<file path="src/rtl/spike_enc_pkg.sv">
// Shared types and helpers for the 12-taxel AER root responder.
// Event bundle, FSM state encoding and grant-vector decode helpers.
package spike_enc_pkg;

    localparam int ADDR_W  = 4;
    localparam int N_TAXEL = 12;
    localparam int TS_W    = 16;

    typedef enum logic [2:0] {
        IDLE,
        ACK,
        CAPTURE,
        WAIT_REL,
        RELEASE
    } state_t;

    typedef struct packed {
        logic [ADDR_W-1:0] addr;
        logic [TS_W-1:0]   ts;
    } evt_t;

    // Number of asserted (low) grant lines.
    function automatic logic [3:0] zero_cnt(input logic [N_TAXEL-1:0] g);
        logic [3:0] n;
        n = '0;
        for (int i = 0; i < N_TAXEL; i++) begin
            n = n + {3'b000, ~g[i]};
        end
        return n;
    endfunction

    function automatic logic [ADDR_W-1:0] low_idx(input logic [N_TAXEL-1:0] g);
        logic [ADDR_W-1:0] a;
        a = '0;
        for (int i = N_TAXEL - 1; i >= 0; i--) begin
            if (!g[i]) begin
                a = ADDR_W'(i);
            end
        end
        return a;
    endfunction

endpackage

</file>
<file path="src/rtl/aer_evt_fifo.sv">
// Small synchronous FIFO buffering captured AER events.
// Simultaneous push and pop are accepted even when full.
module aer_evt_fifo #(
    parameter int DEPTH = 4,
    parameter int W     = 20
) (
    input  logic         clk,
    input  logic         rst,
    input  logic         i_push,
    input  logic [W-1:0] i_data,
    input  logic         i_pop,
    output logic [W-1:0] o_data,
    output logic         o_empty,
    output logic         o_full
);

    localparam int AW = $clog2(DEPTH);

    logic [W-1:0] r_mem [DEPTH];
    logic [AW:0]  r_wptr;
    logic [AW:0]  r_rptr;
    logic         w_do_push;
    logic         w_do_pop;

    assign o_empty   = (r_wptr == r_rptr);
    assign o_full    = (r_wptr[AW] != r_rptr[AW]) &&
                       (r_wptr[AW-1:0] == r_rptr[AW-1:0]);
    assign w_do_pop  = i_pop && !o_empty;
    assign w_do_push = i_push && (!o_full || w_do_pop);
    assign o_data    = r_mem[r_rptr[AW-1:0]];

    always_ff @(posedge clk) begin
        if (rst) begin
            r_wptr <= '0;
            r_rptr <= '0;
        end else begin
            if (w_do_push) begin
                r_wptr <= r_wptr + 1'b1;
            end
            if (w_do_pop) begin
                r_rptr <= r_rptr + 1'b1;
            end
        end
    end

    always_ff @(posedge clk) begin
        if (w_do_push) begin
            r_mem[r_wptr[AW-1:0]] <= i_data;
        end
    end

endmodule

</file>
<file path="src/rtl/aer_rx_12.sv">
// Root-side responder for the 12-taxel arbiter tree: 4-phase handshake,
// grant decode, timestamping and event buffering toward the encoder.
module aer_rx_12
    import spike_enc_pkg::*;
#(
    parameter int SETTLE_CYC = 2,
    parameter int FIFO_DEPTH = 4,
    parameter int ACK_TO     = 64
) (
    input  logic               clk,
    input  logic               rst,
    input  logic               ro,
    output logic               n_ri,
    input  logic [N_TAXEL-1:0] n_lno,
    output logic               ev_valid,
    input  logic               ev_ready,
    output logic [ADDR_W-1:0]  ev_addr,
    output logic [TS_W-1:0]    ev_ts,
    output logic               err,
    output logic [15:0]        ev_count
);

    localparam int TO_W = $clog2(ACK_TO + 1);

    logic               r_ro_m;
    logic               r_ro_s;
    logic [N_TAXEL-1:0] r_g_m;
    logic [N_TAXEL-1:0] r_g_s;
    logic [N_TAXEL-1:0] r_g_prev;
    logic [TS_W-1:0]    r_ts;
    logic [TS_W-1:0]    r_ts_lat;
    logic [ADDR_W-1:0]  r_addr;
    logic [3:0]         r_stab;
    logic [TO_W-1:0]    r_to;
    logic [15:0]        r_cnt;
    logic               r_n_ri;
    logic               r_err;
    state_t             r_state;

    state_t             w_state_n;
    logic               w_err_set;
    logic               w_push;
    logic               w_pop;
    logic               w_full;
    logic               w_empty;
    logic               w_settled;
    logic [3:0]         w_zeros;
    evt_t               w_push_evt;
    evt_t               w_head;

    assign w_zeros    = zero_cnt(r_g_s);
    assign w_settled  = (r_stab >= 4'(SETTLE_CYC));
    assign w_push_evt = '{addr: r_addr, ts: r_ts_lat};
    assign w_pop      = ev_valid && ev_ready;

    always_comb begin
        w_state_n = r_state;
        w_err_set = 1'b0;
        w_push    = 1'b0;
        unique case (r_state)
            IDLE: begin
                // The tree must not grant while the root is not acked.
                if (r_g_s != '1) begin
                    w_err_set = 1'b1;
                end
                if (r_ro_s && !w_full) begin
                    w_state_n = ACK;
                end
            end
            ACK: begin
                if (w_settled && w_zeros == 4'd1) begin
                    w_state_n = CAPTURE;
                end else if (w_settled && w_zeros > 4'd1) begin
                    w_err_set = 1'b1;
                    w_state_n = WAIT_REL;
                end else if (r_to == TO_W'(ACK_TO - 1)) begin
                    w_err_set = 1'b1;
                    w_state_n = WAIT_REL;
                end
            end
            CAPTURE: begin
                w_push    = 1'b1;
                w_state_n = WAIT_REL;
            end
            WAIT_REL: begin
                if (!r_ro_s) begin
                    w_state_n = RELEASE;
                end
            end
            RELEASE: begin
                if (r_g_s == '1) begin
                    w_state_n = IDLE;
                end
            end
            default: w_state_n = IDLE;
        endcase
    end

    always_ff @(posedge clk) begin
        if (rst) begin
            r_ro_m   <= 1'b0;
            r_ro_s   <= 1'b0;
            r_g_m    <= '1;
            r_g_s    <= '1;
            r_g_prev <= '1;
            r_ts     <= '0;
            r_ts_lat <= '0;
            r_addr   <= '0;
            r_stab   <= '0;
            r_to     <= '0;
            r_cnt    <= '0;
            r_n_ri   <= 1'b1;
            r_err    <= 1'b0;
            r_state  <= IDLE;
        end else begin
            r_ro_m   <= ro;
            r_ro_s   <= r_ro_m;
            r_g_m    <= n_lno;
            r_g_s    <= r_g_m;
            r_g_prev <= r_g_s;
            r_ts     <= r_ts + 1'b1;
            r_state  <= w_state_n;
            // Registered so the async tree never sees a decode glitch.
            r_n_ri   <= !(w_state_n inside {ACK, CAPTURE, WAIT_REL});
            if (r_state != ACK || r_g_s != r_g_prev) begin
                r_stab <= '0;
            end else if (r_stab != 4'hF) begin
                r_stab <= r_stab + 1'b1;
            end
            if (r_state != ACK) begin
                r_to <= '0;
            end else begin
                r_to <= r_to + 1'b1;
            end
            if (r_state == IDLE && w_state_n == ACK) begin
                r_ts_lat <= r_ts;
            end
            if (r_state == ACK && w_state_n == CAPTURE) begin
                r_addr <= low_idx(r_g_s);
            end
            if (w_err_set) begin
                r_err <= 1'b1;
            end
            if (w_push && r_cnt != 16'hFFFF) begin
                r_cnt <= r_cnt + 1'b1;
            end
        end
    end

    aer_evt_fifo #(
        .DEPTH (FIFO_DEPTH),
        .W     ($bits(evt_t))
    ) u_fifo (
        .clk     (clk),
        .rst     (rst),
        .i_push  (w_push),
        .i_data  (w_push_evt),
        .i_pop   (w_pop),
        .o_data  (w_head),
        .o_empty (w_empty),
        .o_full  (w_full)
    );

    assign n_ri     = r_n_ri;
    assign err      = r_err;
    assign ev_count = r_cnt;
    assign ev_valid = !w_empty;
    assign ev_addr  = w_empty ? '0 : w_head.addr;
    assign ev_ts    = w_empty ? '0 : w_head.ts;

endmodule

</file>
<file path="config.mk">
export PLATFORM = ihp-sg13g2
export DESIGN_NAME = aer_rx_12
export DESIGN_NICKNAME = d
export VERILOG_FILES = /design/src/rtl/spike_enc_pkg.sv /design/src/rtl/aer_evt_fifo.sv /design/src/rtl/aer_rx_12.sv
export SDC_FILE = /design/constraint.sdc
export NUM_CORES = 1
export LEC_CHECK = 0
export BUFFER_PORTS_ARGS = -buffer_cell sg13g2_buf_4
export CORE_MARGIN = 20
export CORE_UTILIZATION = 35
export DETAILED_ROUTE_END_ITERATION = 8
export SLEW_MARGIN = 10
export SYNTH_ARGS = -nofsm -noshare
export SYNTH_HDL_FRONTEND = slang
export SYNTH_SLANG_ARGS = --single-unit
</file>
<file path="constraint.sdc">
create_clock -name clk -period 2.2 [get_ports clk]
set_input_delay 0.22 -clock clk [delete_from_list [all_inputs] [get_ports clk]]
set_output_delay 0.22 -clock clk [all_outputs]
set_load 0.01 [all_outputs]
</file>
<file path="ihp-sg13g2_excerpts/config.mk">
# From ihp-sg13g2/config.mk (excerpt)
# A value set with ?= is a default, which the design's own settings replace.
export DONT_USE_CELLS += \
sg13g2_lgcp_1 \
sg13g2_sighold \
sg13g2_slgcp_1 \
sg13g2_dfrbp_2
export CORE_MARGIN ?= 17.5
export PLACE_DENSITY ?= 0.65
export MIN_ROUTING_LAYER    ?= Metal2
export MAX_ROUTING_LAYER    ?= Metal5
</file>
<file path="ihp-sg13g2_excerpts/tech.lef">
# From ihp-sg13g2/lef/sg13g2_tech.lef (excerpt)
LAYER Metal2
  TYPE ROUTING ;
  DIRECTION VERTICAL ;
  PITCH 0.48 ;
  WIDTH 0.20 ;
END Metal2
LAYER Metal3
  TYPE ROUTING ;
  DIRECTION HORIZONTAL ;
  PITCH 0.42 ;
  WIDTH 0.20 ;
END Metal3
LAYER Metal4
  TYPE ROUTING ;
  DIRECTION VERTICAL ;
  PITCH 0.48 ;
  WIDTH 0.20 ;
END Metal4
LAYER Metal5
  TYPE ROUTING ;
  DIRECTION HORIZONTAL ;
  PITCH 0.42 ;
  WIDTH 0.20 ;
END Metal5
# From ihp-sg13g2/lef/sg13g2_stdcell.lef (excerpt)
SITE CoreSite
  CLASS CORE ;
  SIZE 0.48 BY 3.78 ;
END CoreSite
</file>
<file path="ihp-sg13g2_excerpts/setRC.tcl">
# From ihp-sg13g2/setRC.tcl (excerpt)
# kohm/um and pF/um, for estimates until the routed wires are extracted.
set_layer_rc -layer Metal2 -resistance 2.53519E-03 -capacitance 1.69121E-04
set_layer_rc -layer Metal3 -resistance 1.54329E-03 -capacitance 1.82832E-04
set_layer_rc -layer Metal4 -resistance 6.31424E-04 -capacitance 1.66454E-04
set_layer_rc -layer Metal5 -resistance 6.84051E-04 -capacitance 8.57431E-05
set_wire_rc -signal -resistance 2.07259E-03 -capacitance 1.73072E-04
set_wire_rc -clock -resistance 2.48603E-03 -capacitance 1.44812E-04
</file>
<file path="ihp-sg13g2_excerpts/cells.lib">
/* Excerpt of the cell library that the flow read, with its values unchanged. Cells: for some kinds
   of gate, the type with the most total area after synthesis of the first run. It also covers part
   of the worst setup path after synthesis of the first run. Some of that path's arcs have their
   delay table, with only the index points near the path's slews and loads. Of an arc's conditions,
   only those that set its delay on the path are kept. The other tables are samples, cut to their
   first index points. Everything else is left out. */
/* ihp-sg13g2/lib/sg13g2_stdcell_typ_1p20V_25C.lib */
library (sg13g2_stdcell_typ_1p20V_25C) {
  delay_model : table_lookup;
  capacitive_load_unit (1,pf);
  leakage_power_unit : "1pW";
  time_unit : "1ns";
  voltage_unit : "1V";
  nom_temperature : 25;
  nom_voltage : 1.2;
  operating_conditions (sg13g2_stdcell_typ_1p20V_25C) {
    process : 1;
    temperature : 25;
    voltage : 1.2;
  }
  lu_table_template (TIMING_DELAY_7x7ds1) {
    variable_1 : input_net_transition;
    variable_2 : total_output_net_capacitance;
  }
  power_lut_template (passive_POWER_7x1ds1) {
    variable_1 : input_transition_time;
  }
  cell (sg13g2_and4_1) {
    area : 14.5152;
    pin (X) {
      direction : "output";
      function : "(A*B*C*D)";
      timing () {
        related_pin : "A";
        timing_sense : positive_unate;
        timing_type : combinational;
        cell_rise (TIMING_DELAY_7x7ds1) {
          index_1 ("0.0186, 0.0966");
          index_2 ("0.001, 0.0234");
          values ( \
            "0.113783, 0.19665", \
            "0.14386, 0.227413" \
          );
        }
      }
    }
    pin (A) {
      direction : "input";
      capacitance : 0.00236977;
    }
    pin (B) {
      direction : "input";
      capacitance : 0.00249579;
    }
    pin (C) {
      direction : "input";
      capacitance : 0.00249119;
    }
    pin (D) {
      direction : "input";
      capacitance : 0.00249915;
    }
  }
  cell (sg13g2_buf_2) {
    area : 9.072;
    pin (X) {
      direction : "output";
      function : "A";
      timing () {
        related_pin : "A";
        timing_sense : positive_unate;
        timing_type : combinational;
        cell_rise (TIMING_DELAY_7x7ds1) {
          index_1 ("0.0186, 0.0966");
          index_2 ("0.001, 0.0468");
          values ( \
            "0.0560683, 0.126202", \
            "0.0935084, 0.164723" \
          );
        }
      }
    }
    pin (A) {
      direction : "input";
      capacitance : 0.00261926;
    }
  }
  cell (sg13g2_buf_8) {
    area : 23.5872;
    pin (X) {
      direction : "output";
      function : "A";
      timing () {
        related_pin : "A";
        timing_sense : positive_unate;
        timing_type : combinational;
        cell_rise (TIMING_DELAY_7x7ds1) {
          index_1 ("0.0186, 0.0966, 0.174");
          index_2 ("0.001, 0.1872");
          values ( \
            "0.0558704, 0.128711", \
            "0.0936785, 0.167695", \
            "0.118276, 0.194256" \
          );
        }
      }
    }
    pin (A) {
      direction : "input";
      capacitance : 0.00856578;
    }
  }
  cell (sg13g2_dfrbpq_1) {
    area : 48.9888;
    cell_leakage_power : 510.516;
    pin (Q) {
      direction : "output";
      function : "IQ";
      timing () {
        related_pin : "CLK";
        timing_sense : non_unate;
        timing_type : rising_edge;
        cell_rise (TIMING_DELAY_7x7ds1) {
          index_1 ("0.0186, 0.0966");
          index_2 ("0.001, 0.0234, 0.039");
          values ( \
            "0.156312, 0.221556, 0.264872", \
            "0.193883, 0.259702, 0.303134" \
          );
        }
      }
    }
    pin (CLK) {
      direction : "input";
      capacitance : 0.00276968;
      internal_power () {
        rise_power (passive_POWER_7x1ds1) {
          index_1 ("0.0186, 0.0966, 0.174");
          values ( \
            "0.0110468, 0.0106605, 0.0106869" \
          );
        }
      }
    }
    pin (D) {
      direction : "input";
      capacitance : 0.00141962;
    }
    pin (RESET_B) {
      direction : "input";
      capacitance : 0.00508666;
    }
    ff (IQ,IQN) {
      clear : "RESET_B'";
      clocked_on : "CLK";
      next_state : "D";
    }
  }
  cell (sg13g2_mux2_1) {
    area : 18.144;
    cell_leakage_power : 246.339;
    pin (X) {
      direction : "output";
      function : "(!S*A0)+(S*A1)";
    }
    pin (A0) {
      direction : "input";
      capacitance : 0.00278055;
    }
    pin (A1) {
      direction : "input";
      capacitance : 0.00288461;
    }
    pin (S) {
      direction : "input";
      capacitance : 0.00505031;
    }
  }
  cell (sg13g2_nand4_1) {
    area : 10.8864;
    pin (Y) {
      direction : "output";
      function : "!(A*B*C*D)";
      timing () {
        related_pin : "D";
        timing_sense : negative_unate;
        timing_type : combinational;
        cell_fall (TIMING_DELAY_7x7ds1) {
          index_1 ("0.0186, 0.0966");
          index_2 ("0.001, 0.0234");
          values ( \
            "0.0829563, 0.26089", \
            "0.108794, 0.289985" \
          );
        }
      }
    }
    pin (A) {
      direction : "input";
      capacitance : 0.00287103;
    }
    pin (B) {
      direction : "input";
      capacitance : 0.00301034;
    }
    pin (C) {
      direction : "input";
      capacitance : 0.00302907;
    }
    pin (D) {
      direction : "input";
      capacitance : 0.00299934;
    }
  }
  cell (sg13g2_nor2_2) {
    area : 10.8864;
    pin (Y) {
      direction : "output";
      function : "!(A+B)";
      timing () {
        related_pin : "B";
        timing_sense : negative_unate;
        timing_type : combinational;
        cell_rise (TIMING_DELAY_7x7ds1) {
          index_1 ("0.0186, 0.0966");
          index_2 ("0.001, 0.0234");
          values ( \
            "0.0310609, 0.0993172", \
            "0.0515849, 0.133242" \
          );
        }
      }
    }
    pin (A) {
      direction : "input";
      capacitance : 0.00580332;
    }
    pin (B) {
      direction : "input";
      capacitance : 0.00560432;
    }
  }
  cell (sg13g2_xnor2_1) {
    area : 14.5152;
    cell_leakage_power : 194.767;
    pin (Y) {
      direction : "output";
      function : "!(A^B)";
    }
    pin (A) {
      direction : "input";
      capacitance : 0.00562179;
    }
    pin (B) {
      direction : "input";
      capacitance : 0.00508831;
    }
  }
  cell (sg13g2_xor2_1) {
    area : 14.5152;
    pin (X) {
      direction : "output";
      function : "(A^B)";
      timing () {
        related_pin : "B";
        timing_sense : positive_unate;
        timing_type : combinational;
        when : "!A";
        cell_fall (TIMING_DELAY_7x7ds1) {
          index_1 ("0.0966, 0.174");
          index_2 ("0.001, 0.0234");
          values ( \
            "0.112178, 0.174534", \
            "0.133433, 0.197358" \
          );
        }
      }
    }
    pin (A) {
      direction : "input";
      capacitance : 0.00574527;
    }
    pin (B) {
      direction : "input";
      capacitance : 0.00513561;
    }
  }
}
</file>
Cells and area after synthesis of the first run, for the excerpt's cell types
{"lib_cell": "dfrbpq_1", "count": 194, "total_area_um2": 9503.8}
{"lib_cell": "mux2_1", "count": 82, "total_area_um2": 1487.8}
{"lib_cell": "xnor2_1", "count": 34, "total_area_um2": 493.5}
{"lib_cell": "xor2_1", "count": 26, "total_area_um2": 377.4}
{"lib_cell": "buf_8", "count": 6, "total_area_um2": 141.5}
{"lib_cell": "nand4_1", "count": 10, "total_area_um2": 108.9}
{"lib_cell": "buf_2", "count": 7, "total_area_um2": 63.5}
{"lib_cell": "and4_1", "count": 2, "total_area_um2": 29.0}
{"lib_cell": "nor2_2", "count": 1, "total_area_um2": 10.9}
{"lib_cell": "types not in the excerpt (26)", "count": 387, "total_area_um2": 3868.2}
{"lib_cell": "all cells", "count": 749, "total_area_um2": 16084.6}

Worst setup path after synthesis of the first run, arc by arc
OpenSTA, ideal clock, no wires.
{"block": "synth_launch", "path_kind": "reg2reg", "launch_clock_arrival_ns": 0.0000}
{"lib_cell": "dfrbpq_1", "arc": "CLK to Q", "edge_in_out": "rise to rise", "in_slew_ns": 0.0000, "fanout": 1, "load_cap_pF": 0.0087, "cell_delay_ns": 0.1698, "out_arrival_ns": 0.1698}
{"lib_cell": "buf_8", "arc": "A to X", "edge_in_out": "rise to rise", "in_slew_ns": 0.0467, "fanout": 6, "load_cap_pF": 0.0198, "cell_delay_ns": 0.0769, "out_arrival_ns": 0.2467}
{"lib_cell": "and4_1", "arc": "A to X", "edge_in_out": "rise to rise", "in_slew_ns": 0.0247, "fanout": 1, "load_cap_pF": 0.0027, "cell_delay_ns": 0.1223, "out_arrival_ns": 0.3690}
{"lib_cell": "buf_2", "arc": "A to X", "edge_in_out": "rise to rise", "in_slew_ns": 0.0380, "fanout": 4, "load_cap_pF": 0.0144, "cell_delay_ns": 0.0860, "out_arrival_ns": 0.4550}
{"lib_cell": "nand4_1", "arc": "D to Y", "edge_in_out": "rise to fall", "in_slew_ns": 0.0417, "fanout": 4, "load_cap_pF": 0.0161, "cell_delay_ns": 0.2111, "out_arrival_ns": 0.6661}
{"lib_cell": "nor4_2", "arc": "D to Y", "edge_in_out": "fall to rise", "in_slew_ns": 0.2111, "fanout": 2, "load_cap_pF": 0.0077, "cell_delay_ns": 0.1537, "out_arrival_ns": 0.8198}
{"lib_cell": "and2_1", "arc": "B to X", "edge_in_out": "rise to rise", "in_slew_ns": 0.1486, "fanout": 1, "load_cap_pF": 0.0087, "cell_delay_ns": 0.1402, "out_arrival_ns": 0.9600}
{"lib_cell": "buf_8", "arc": "A to X", "edge_in_out": "rise to rise", "in_slew_ns": 0.0510, "fanout": 4, "load_cap_pF": 0.0144, "cell_delay_ns": 0.0769, "out_arrival_ns": 1.0368}
{"lib_cell": "nand4_1", "arc": "D to Y", "edge_in_out": "rise to fall", "in_slew_ns": 0.0224, "fanout": 1, "load_cap_pF": 0.0050, "cell_delay_ns": 0.1164, "out_arrival_ns": 1.1533}
{"lib_cell": "xor2_1", "arc": "B to X", "edge_in_out": "fall to fall", "in_slew_ns": 0.1008, "fanout": 1, "load_cap_pF": 0.0055, "cell_delay_ns": 0.1258, "out_arrival_ns": 1.2790}
{"lib_cell": "nor2_2", "arc": "B to Y", "edge_in_out": "fall to rise", "in_slew_ns": 0.0657, "fanout": 1, "load_cap_pF": 0.0014, "cell_delay_ns": 0.0448, "out_arrival_ns": 1.3239}
{"block": "synth_capture", "arrival_time_ns": 1.3239, "required_time_ns": 2.0797, "setup_slack_ns": 0.7559}

==> results.yml, run 1 <==
sta:
  hold_violations: 0
  setup-violations-final: 0
  setup_ws_ps: 345
  min_period_ps: 1850
  period_share_pct: 84.3
  fin_skew_ps: 10.2
  maxSlewViolCount: 0
  drv_fanout: 1
  rsz0062_at_grt: "false"
  tightest_slew_ps: 500
  fmax_mhz: 539
  slew_headroom_pct: 80.0
  setup_tns_ps: 0
detailed_routing:
  vias: 5412
  wl_metal4_um: 80
  ant_nets: 0
  drt-total-wl_mm: 23.1
  firstDrtPassIters: 4
  drcViolationCount: 0
  drt_iter0_drc: 157
  via_per_inst: 5.14
  wirelength_metal2_mm: 12.4
  wl_metal3_mm: 10.6
  wl_per_cell_um: 21.9
cts:
  cts_inserted_buffers: 49
  cts_tree: "done"
  cts_resized: 0
  insertion_delay_ps: 370
  postCtsHoldBufs: 1
  cts.path.max_buffers: 3
  cts.sinks: 194
  cts_setup_buffers: 0
  clk_pin_slew_worst_paths_ps: 30
  cts_root_buffer: "buf_8"
  htree_num_levels: 5
global_route:
  grt_pass1_vias: 5868
  antenna_found_initial: 0
  grt_max_degree: 17
  overflow: 0
  grt_pass1_wl_mm: 37.2
  grtUsageTotal_pct: 4.85
critical_path:
  crit_fanout: 8
  crit_type: "reg2out"
  end_kind: "output pin"
  start_kind: "flip-flop"
  arrival_ps: 1630
  crit_chain: "xnor2_1, nand3_1, buf_1, and2_1, buf_4"
  cp_top_family: "simple AND/OR/NAND/NOR gates"
  cpMaxStageDelayCell: "nand3_1"
  max_stage_delay_ps: 440
  path_depth: 5
  crit_path_start: "u_fifo.r_wptr[1]"
  timing.rr.end: "u_fifo.r_mem[0][14]"
  cp.required_ps: 1980
  cp_num_buf_inv: 2
  worstSetupEndpoint: "ev_ts[0]"
  ff2ff_setup_slack_ps: 570
  reg2reg_depth: 6
  timing.rr.start: "r_state[0]"
floorplan:
  n_tap_cell: 0
  die_area_um2: 64700
  fp.dieH_um: 254
  core_area_um2: 45300
  die_w_um: 254
  ios: 55
  num_rows: 56
  start_util_pct: 35.5
yosys:
  synth_cell_types: 35
  syn_area_um2: 16100
  ys_ff_latch: 194
  ys_warn_count: 1
  seq_area_frac_synth_pct: 59.1
  avgSynthCellArea_um2: 21.5
  synthCells: 749
finish:
  drive_above_1_share_pct: 10.6
  area_delta_synth_final_pct: 23.2
  mostFrequentLayoutCells: "dfrbpq_1, tiehi, mux2_1"
  fin_nets: 1068
  final_cells: 1052
  final_area_um2: 19800
  n_antenna_cell: 0
run:
  max_cap_viol_count: 0
place:
  dp.cells: 988
  dpl_cell_area_um2: 18100
  hpwl_mm: 17.1
  pre_cts_ws_ps: 495
  io_buffers: 54
  finalWeightedCongestion: 0.507
min_path:
  min_path_type: "in2reg"
power:
  power_density_nw_per_um2: 415
  p_leak_nw: 1710
  p_total_w: 0.00822
  ir_drop_mv: 7.99
status:
  violations: "fanout limit"
  status: "finished, violations left"
## cell type report
| class | instances | area (um2) |
|---|---|---|
| clock buffers | 49 | 1500 |
| clock inverters | 2 | 10.9 |
| fillers | 2650 | 25500 |
| inverters | 12 | 65.3 |
| multi-input cells | 489 | 6000 |
| flip-flops and latches | 194 | 9500 |
| tie cells | 194 | 1410 |
| repair buffers | 112 | 1330 |
## through the flow
step                util, %  hold WS, ps
finish                 43.7          130
global route           43.7          107
CTS                    43.3         3.17
detailed placement     39.9          248
global placement       39.9          250
floorplan                 -          246
## cell usage after synthesis
library cell	number	area, um2
buf_8	6	142
nand3_1	21	191
tiehi	1	7.26
xnor2_1	34	494
a21oi_2	1	14.5
or2_1	41	372
nand4_1	10	109
a21oi_1	35	318
nor4_2	2	43.5
a221oi_1	1	14.5
mux4_1	20	762
mux2_1	82	1490
dfrbpq_1	194	9500
and4_1	2	29.0
buf_2	7	63.5
nand2b_1	7	63.5
a21o_1	5	63.5
and3_1	2	25.4
nor3_1	14	127
a22oi_1	2	21.7
xor2_1	26	377
nor3_2	1	16.3
nor2_2	1	10.9
and2_1	28	254
buf_4	2	29.0
o21ai_1	13	118
nor2b_1	14	127
nand2_1	61	443
inv_1	12	65.3
nand3b_1	2	25.4
nor4_1	4	43.5
or4_1	1	14.5
nor2_1	58	421
buf_1	38	276
or3_1	1	12.7
## per-layer routing
metal   GRT usage [%]  vias to the layer above  part of all wire, %
Metal5              0                        -                    0
Metal4              0                        0                 0.35
Metal3           8.20                       20                   46
Metal2           11.6                     2278                   54
Metal1              -                     3114                    -
## power breakdown
part	internal (W)	switching [W]
registers	0.00477	0.0000242
logic	0.0000940	0.000113
clock network	0.00216	0.00107
total	0.00702	0.00120
## state kept, by name, indices dropped and copies added, names as in the netlist, 7 cells and up, named ones only
register      count
r_to              7
ev_count         16
r_g_prev         12
r_ts_lat         16
r_g_m            12
r_g_s            12
u_fifo.r_mem     80
r_ts             16
## cells by family (layout without fill, tap and decap cells)
kind of cell,after synthesis,in the layout,share of synthesized area [%]
xor gates and xnor gates,60,60,5.41
DFF,194,194,59.1
other,1,194,0.0451
AOI/OAI and AO/OA,57,57,3.42
and+or+nand+nor,270,270,14.5
muxes,102,102,14.0
buffers and inverters,65,175,3.58
## worst register-to-register path, stage delays in order (launching register included)
cell and delay (ps):
dfrbpq_1 240, nor2_1 140, nand2_1 140, nor3_1 180, nor2b_1 340, buf_1 280
mux2_1 210
## how the worst min path moves through the flow
stage               depth (start not counted)                to  slack [ps]       from
floorplan                                   1            r_ro_s         250     r_ro_m
global placement                            1            r_ro_s         250     r_ro_m
detailed placement                          1            r_ro_s         250     r_ro_m
CTS                                         2         r_g_m[10]           3  n_lno[10]
global route                                4         r_addr[1]         110        rst
finish                                      4  u_fifo.r_rptr[2]         130   ev_ready
(Power assumes the default switching activity.)
==> run 2: changes to the inputs <==
Clock period 2.2 ns to 1.55 ns, I/O delays scaled along.
==> run 2 against run 1 <==
- the flow still finishes with violations (fanout limit)
- via count increased by 3.0%
- clock skew decreased by 0.83 ps
- die area unchanged
- sequential share of layout area decreased by 0.69 points
- hold slack got worse by 93 ps
- critical path depth decreased by 1
- sequential power increased by 42%
- worst setup slack got worse by 240 ps
- sequential cell count unchanged
==> results.yml, run 2 (synthesis results as in run 1) <==
status:
  status: "finished, violations left"
  violations: "fanout limit"
global_route:
  grt_pass1_wl_mm: 38.8
  grt_max_degree: 17
  grtUsageTotal_pct: 5.04
  grt_pass1_vias: 6106
  antenna_found_initial: 0
  overflow: 0
sta:
  holdWs_ps: 37.3
  slew_headroom_pct: 88.1
  fmax_mhz: 692
  setup_tns_ps: 0
  min_period_ps: 1440
  fin_skew_ps: 9.40
  tightest_slew_ps: 300
  maxSlewViolCount: 0
  hold_violations: 0
  period_share_pct: 93.2
  drv_fanout: 1
  setup_ws_ps: 105
  setup-violations-final: 0
cts:
  cts.sinks: 194
  cts.path.max_buffers: 3
  cts_tree: "done"
  insertion_delay_ps: 370
  cts_inserted_buffers: 49
  cts_root_buffer: "buf_8"
  clk_pin_slew_worst_paths_ps: 30
  htree_num_levels: 5
finish:
  n_antenna_cell: 0
  final_cells: 1070
  mostFrequentLayoutCells: "tiehi, dfrbpq_1, mux2_1"
  drive_above_1_share_pct: 12.5
  largest_reg_flops: 80
  final_common_cell: "tiehi"
  fin_nets: 1086
  utilization_pct: 44.4
  area_delta_synth_final_pct: 25.1
critical_path:
  cp_common_cell: "buf_4"
  arrival_ps: 1290
  max_stage_delay_ps: 300
  cp.required_ps: 1390
  crit_fanout: 7
  end_kind: "output pin"
  start_kind: "flip-flop"
  cpMaxStageDelayCell: "dfrbpq_2"
  crit_chain: "buf_4, mux4_1, and2_1, buf_4"
  crit_type: "reg2out"
run:
  max_cap_viol_count: 0
detailed_routing:
  vias: 5577
  drcViolationCount: 0
  drt-total-wl_mm: 23.7
  via_per_inst: 5.21
  wl_per_cell_um: 22.1
  firstDrtPassIters: 4
  drt_iter0_drc: 159
  ant_nets: 0
place:
  io_buffers: 54
  finalWeightedCongestion: 0.504
  hpwl_mm: 17.4
  pre_cts_ws_ps: 65.0
  dp.cells: 1002
floorplan:
  n_tap_cell: 0
  start_util_pct: 35.5
  fp.dieH_um: 254
  die_area_um2: 64700
  num_rows: 56
  core_area_um2: 45300
  ios: 55
  die_w_um: 254
power:
  ir_drop_mv: 9.55
  power_density_nw_per_um2: 580
  p_leak_nw: 1700
min_path:
  min_path_type: "in2reg"
==> run 2: report_power, final <==
| part | switching, W | total, W | internal [W] |
|---|---|---|---|
| sequential | 0.0000300 | 0.00680 | 0.00677 |
| combinational | 0.000166 | 0.000302 | 0.000136 |
| clock | 0.00150 | 0.00457 | 0.00307 |
| total | 0.00170 | 0.0117 | 0.00997 |
==> run 2: layout make-up <==
cell class              instances  area, um2
flip-flops and latches        194       9510
inverters                      12       65.3
tie cells                     194       1410
multi-input cells             489       6000
repair buffers                130       1630
clock buffers                  49       1500
fillers                      2625      25200
clock inverters                 2       10.9
==> run 2: metrics by stage <==
stage	instance area [um2]	total power, W
3_5_place_dp	18300	0.00713
4_1_cts	20100	0.0118
3_3_place_gp	18300	0.00712
2_1_floorplan	17500	0.00706
5_1_grt	20100	0.0120
6_report	20100	0.0117
==> run 2: what timing repair did <==
item,4_1_cts,5_1_grt
pin swaps,1,4
gates cloned,0,0
hold endpoints to repair,13,0
setup buffers,1,3
resized for setup,2,10
setup endpoints to repair,20,41
hold buffers,13,0
==> run 2: final timing paths <==
| path | startpoint | end | slack (ps) | cells past startpoint |
|---|---|---|---|---|
| worst max-delay path | flip-flop | ev_ts[15] | 110 | 4 |
| worst min-delay path | rst | r_addr[1] | 40 | 4 |
| worst max register to register | r_ts[1] | r_ts[15] | 110 | 7 |
| worst min register to register | r_ro_m | r_ro_s | 260 | 1 |
==> run 2: critical path, delay by kind of cell, from the launching register on <==
family | cells | cell delay (ps)
mux | 1 | 260
simple gates | 1 | 90
buf+inv | 2 | 280
flops | 1 | 300
==> run 2: routing by layer <==
layer | global-route usage (%) | vias up | wire length, um
Metal5 | 0 | - | 0
Metal4 | 0 | 0 | 180
Metal3 | 8.48 | 58 | 10800
Metal2 | 12.0 | 2365 | 12700
Metal1 | - | 3154 | -
==> run 3: changes to the inputs <==
Settings changed: ABC_AREA from default to 1, SETUP_SLACK_MARGIN from default to 0.5.
==> run 3 against run 2 <==
- the flow finishes with violations (fanout limit, setup timing)
- critical path type is now reg2reg
- clock skew decreased by 3.0 ps
- combinational power increased by 28%
- clock-buffer cell count increased by 2
- cell count grew 36%
- total power rose by 1.0%
- non-clock buffer count increased by 164
- area after synthesis about the same
- fmax decreased by 15%
- sequential power about the same
==> results.yml, run 3 <==
status:
  status: "finished, violations left"
  violations: "fanout limit, setup timing"
finish:
  final_common_cell: "tiehi"
  n_antenna_cell: 0
  largest_reg_flops: 80
  utilization_pct: 53.8
  fin_nets: 1464
  area_delta_synth_final_pct: 51.4
  mostFrequentLayoutCells: "tiehi, dfrbpq_1, buf_1"
  final_area_um2: 24400
  drive_above_1_share_pct: 33.1
yosys:
  yosys-top-cells-area: "dfrbpq_1, nand2_1, o21ai_1"
  synth_flop_cell: "dfrbpq_1"
  synth_cell_types: 32
  ys_warn_count: 1
  yosys-top-cells-count: "dfrbpq_1, nand2_1, o21ai_1"
  synth_top_area_share_pct: 59.1
  ys_ff_latch: 194
  syn_area_um2: 16100
  seq_area_frac_synth_pct: 59.1
  synthCells: 958
  avgSynthCellArea_um2: 16.8
  synthMostInstantiatedCell: "dfrbpq_1"
  yosysTopAreaCell: "dfrbpq_1"
sta:
  drv_fanout: 1
  rsz0062_at_grt: "true"
  setup_ws_ps: -154
  min_period_ps: 1700
  period_share_pct: 110
  setup_tns_ps: -749
  fmax_mhz: 587
  tightest_slew_ps: 267
  maxSlewViolCount: 0
  slew_headroom_pct: 89.3
  fin_skew_ps: 6.43
  hold_violations: 0
  setup-violations-final: 7
critical_path:
  cpMaxStageDelayCell: "dfrbpq_2"
  timing.rr.start: "r_g_s[0]"
  ff2ff_setup_slack_ps: -150
  crit_chain: "inv_4, nand2_2, nand3_1, buf_1, nand3_1, nand4_1, nor2b_2, nand2_2, a21oi_2, nand3_1, nor2b_2, nor2_2, nor2_2, buf_1, buf_8, nand3_1, nand2_1, nor2b_2"
  start_kind: "flip-flop"
  cp_common_cell: "nand3_1"
  crit_type: "reg2reg"
  crit_fanout: 5
  end_kind: "flip-flop"
  max_stage_delay_ps: 210
  cp_top_family: "simple AND/OR/NAND/NOR gates"
  arrival_ps: 1960
  reg2reg_depth: 18
  timing.rr.end: "r_addr[2]"
  cp_num_buf_inv: 4
  cp.required_ps: 1810
cts:
  insertion_delay_ps: 370
  cts_tree: "done"
  htree_num_levels: 5
  cts_root_buffer: "buf_8"
  clk_pin_slew_worst_paths_ps: 30
  cts.path.max_buffers: 3
  cts_inserted_buffers: 49
  cts.sinks: 194
global_route:
  grtUsageTotal_pct: 5.90
  overflow: 0
  grt_pass1_vias: 7511
  grt_max_degree: 17
  antenna_found_initial: 0
  grt_pass1_wl_mm: 46.1
floorplan:
  die_w_um: 254
  ios: 55
  die_area_um2: 64700
  num_rows: 56
  fp.dieH_um: 254
  core_area_um2: 45300
  n_tap_cell: 0
  start_util_pct: 35.5
power:
  p_sw_share_pct: 15.1
  p_total_w: 0.0118
  ir_drop_mv: 13.7
  clkPwrFrac_pct: 39.1
  p_comb_share_pct: 3.3
  power_density_nw_per_um2: 484
  p_switching_w: 0.00178
  p_seq_share_pct: 57.6
  cell_internal_pwr_w: 0.0100
  p_leak_nw: 1530
detailed_routing:
  wl_per_cell_um: 21.1
  vias: 7507
  drt-total-wl_mm: 30.6
  firstDrtPassIters: 5
  drt_iter0_drc: 356
  drcViolationCount: 0
  ant_nets: 0
  via_per_inst: 5.18
place:
  dpl_cell_area_um2: 18700
  io_buffers: 54
  finalWeightedCongestion: 0.494
  hpwl_mm: 19.5
  pre_cts_ws_ps: -90.2
min_path:
  holdPathEnd: "n_ri"
  min_path_type: "in2reg"
  hp-start: "rst"
  hold-path-cell-count: 3
run:
  max_cap_viol_count: 0
-- run 3: cell type report --
cell class                 count  area (um2)
sequential                   194        9540
multi-input combinational    615        6390
tie                          194        1410
fill                        2350       21000
clock buffer                  51        1520
clock inverter                 2        10.9
inverter                     100         644
timing repair buffer         294        4840
-- run 3: routing by layer --
layer	up-vias	GRT usage, %	wire length [um]
Metal1	4082	-	-
Metal2	3245	14.9	17400
Metal3	168	9.27	12300
Metal4	12	0.0603	885
Metal5	-	0	29
-- run 3: worst max path at each step --
stage / start / to / depth (start not counted)
3_5_place_dp: r_g_s[7] / r_addr[0] / 16
6_report: r_g_s[0] / r_addr[2] / 18
4_1_cts: r_g_s[1] / r_addr[0] / 16
5_1_grt: r_g_s[1] / r_addr[2] / 18
3_3_place_gp: r_g_s[1] / r_addr[0] / 16
2_1_floorplan: r_g_s[0] / r_addr[0] / 17
-- run 3: cell families (layout without fill, tap and decap cells) --
group                  Yosys count  count (layout)  share of synthesized area, %
other                            1             194                        0.0451
AO/OA/AOI/OAI                  181             181                          10.5
multiplexers                    20              20                          2.26
buffers and inverters          148             447                          6.19
flip-flops                     194             194                          59.1
XOR/XNOR                        12              12                          1.08
AND/OR/NAND/NOR                402             402                          20.8
-- run 3: through the flow --
stage | hold slack (ps) | std cells
finish | 14.7 | 1450
global route | 1.59 | 1450
CTS | 31.3 | 1397
detailed placement | 254 | 1249
global placement | 252 | 1249
floorplan | 245 | 1151
-- run 3: worst register-to-register path: stages, from the launching register on --
cell and delay (ps):
dfrbpq_2 210, inv_4 30, nand2_2 50, nand3_1 140, buf_1 110, nand3_1 40
nand4_1 130, nor2b_2 80, nand2_2 60, a21oi_2 70, nand3_1 130, nor2b_2 90
nor2_2 50, nor2_2 60, buf_1 90, buf_8 80, nand3_1 80, nand2_1 60
nor2b_2 30
-- run 3: repair_timing --
item                       CTS  global route
pin swaps                   74            74
hold buffers                15             0
resized for setup          183           252
setup buffers               80            53
hold endpoints to repair    15             0
gates cloned                 0             0
setup endpoints to repair  155           165
-- run 3: power by group through the flow --
stage | Sequential, W | Clock [W] | Combinational, W
floorplan | 0.00684 | 0 | 0.000217
global placement | 0.00684 | 0 | 0.000295
detailed placement | 0.00685 | 0 | 0.000298
CTS | 0.00679 | 0.00469 | 0.000354
global route | 0.00679 | 0.00491 | 0.000433
finish | 0.00679 | 0.00461 | 0.000387
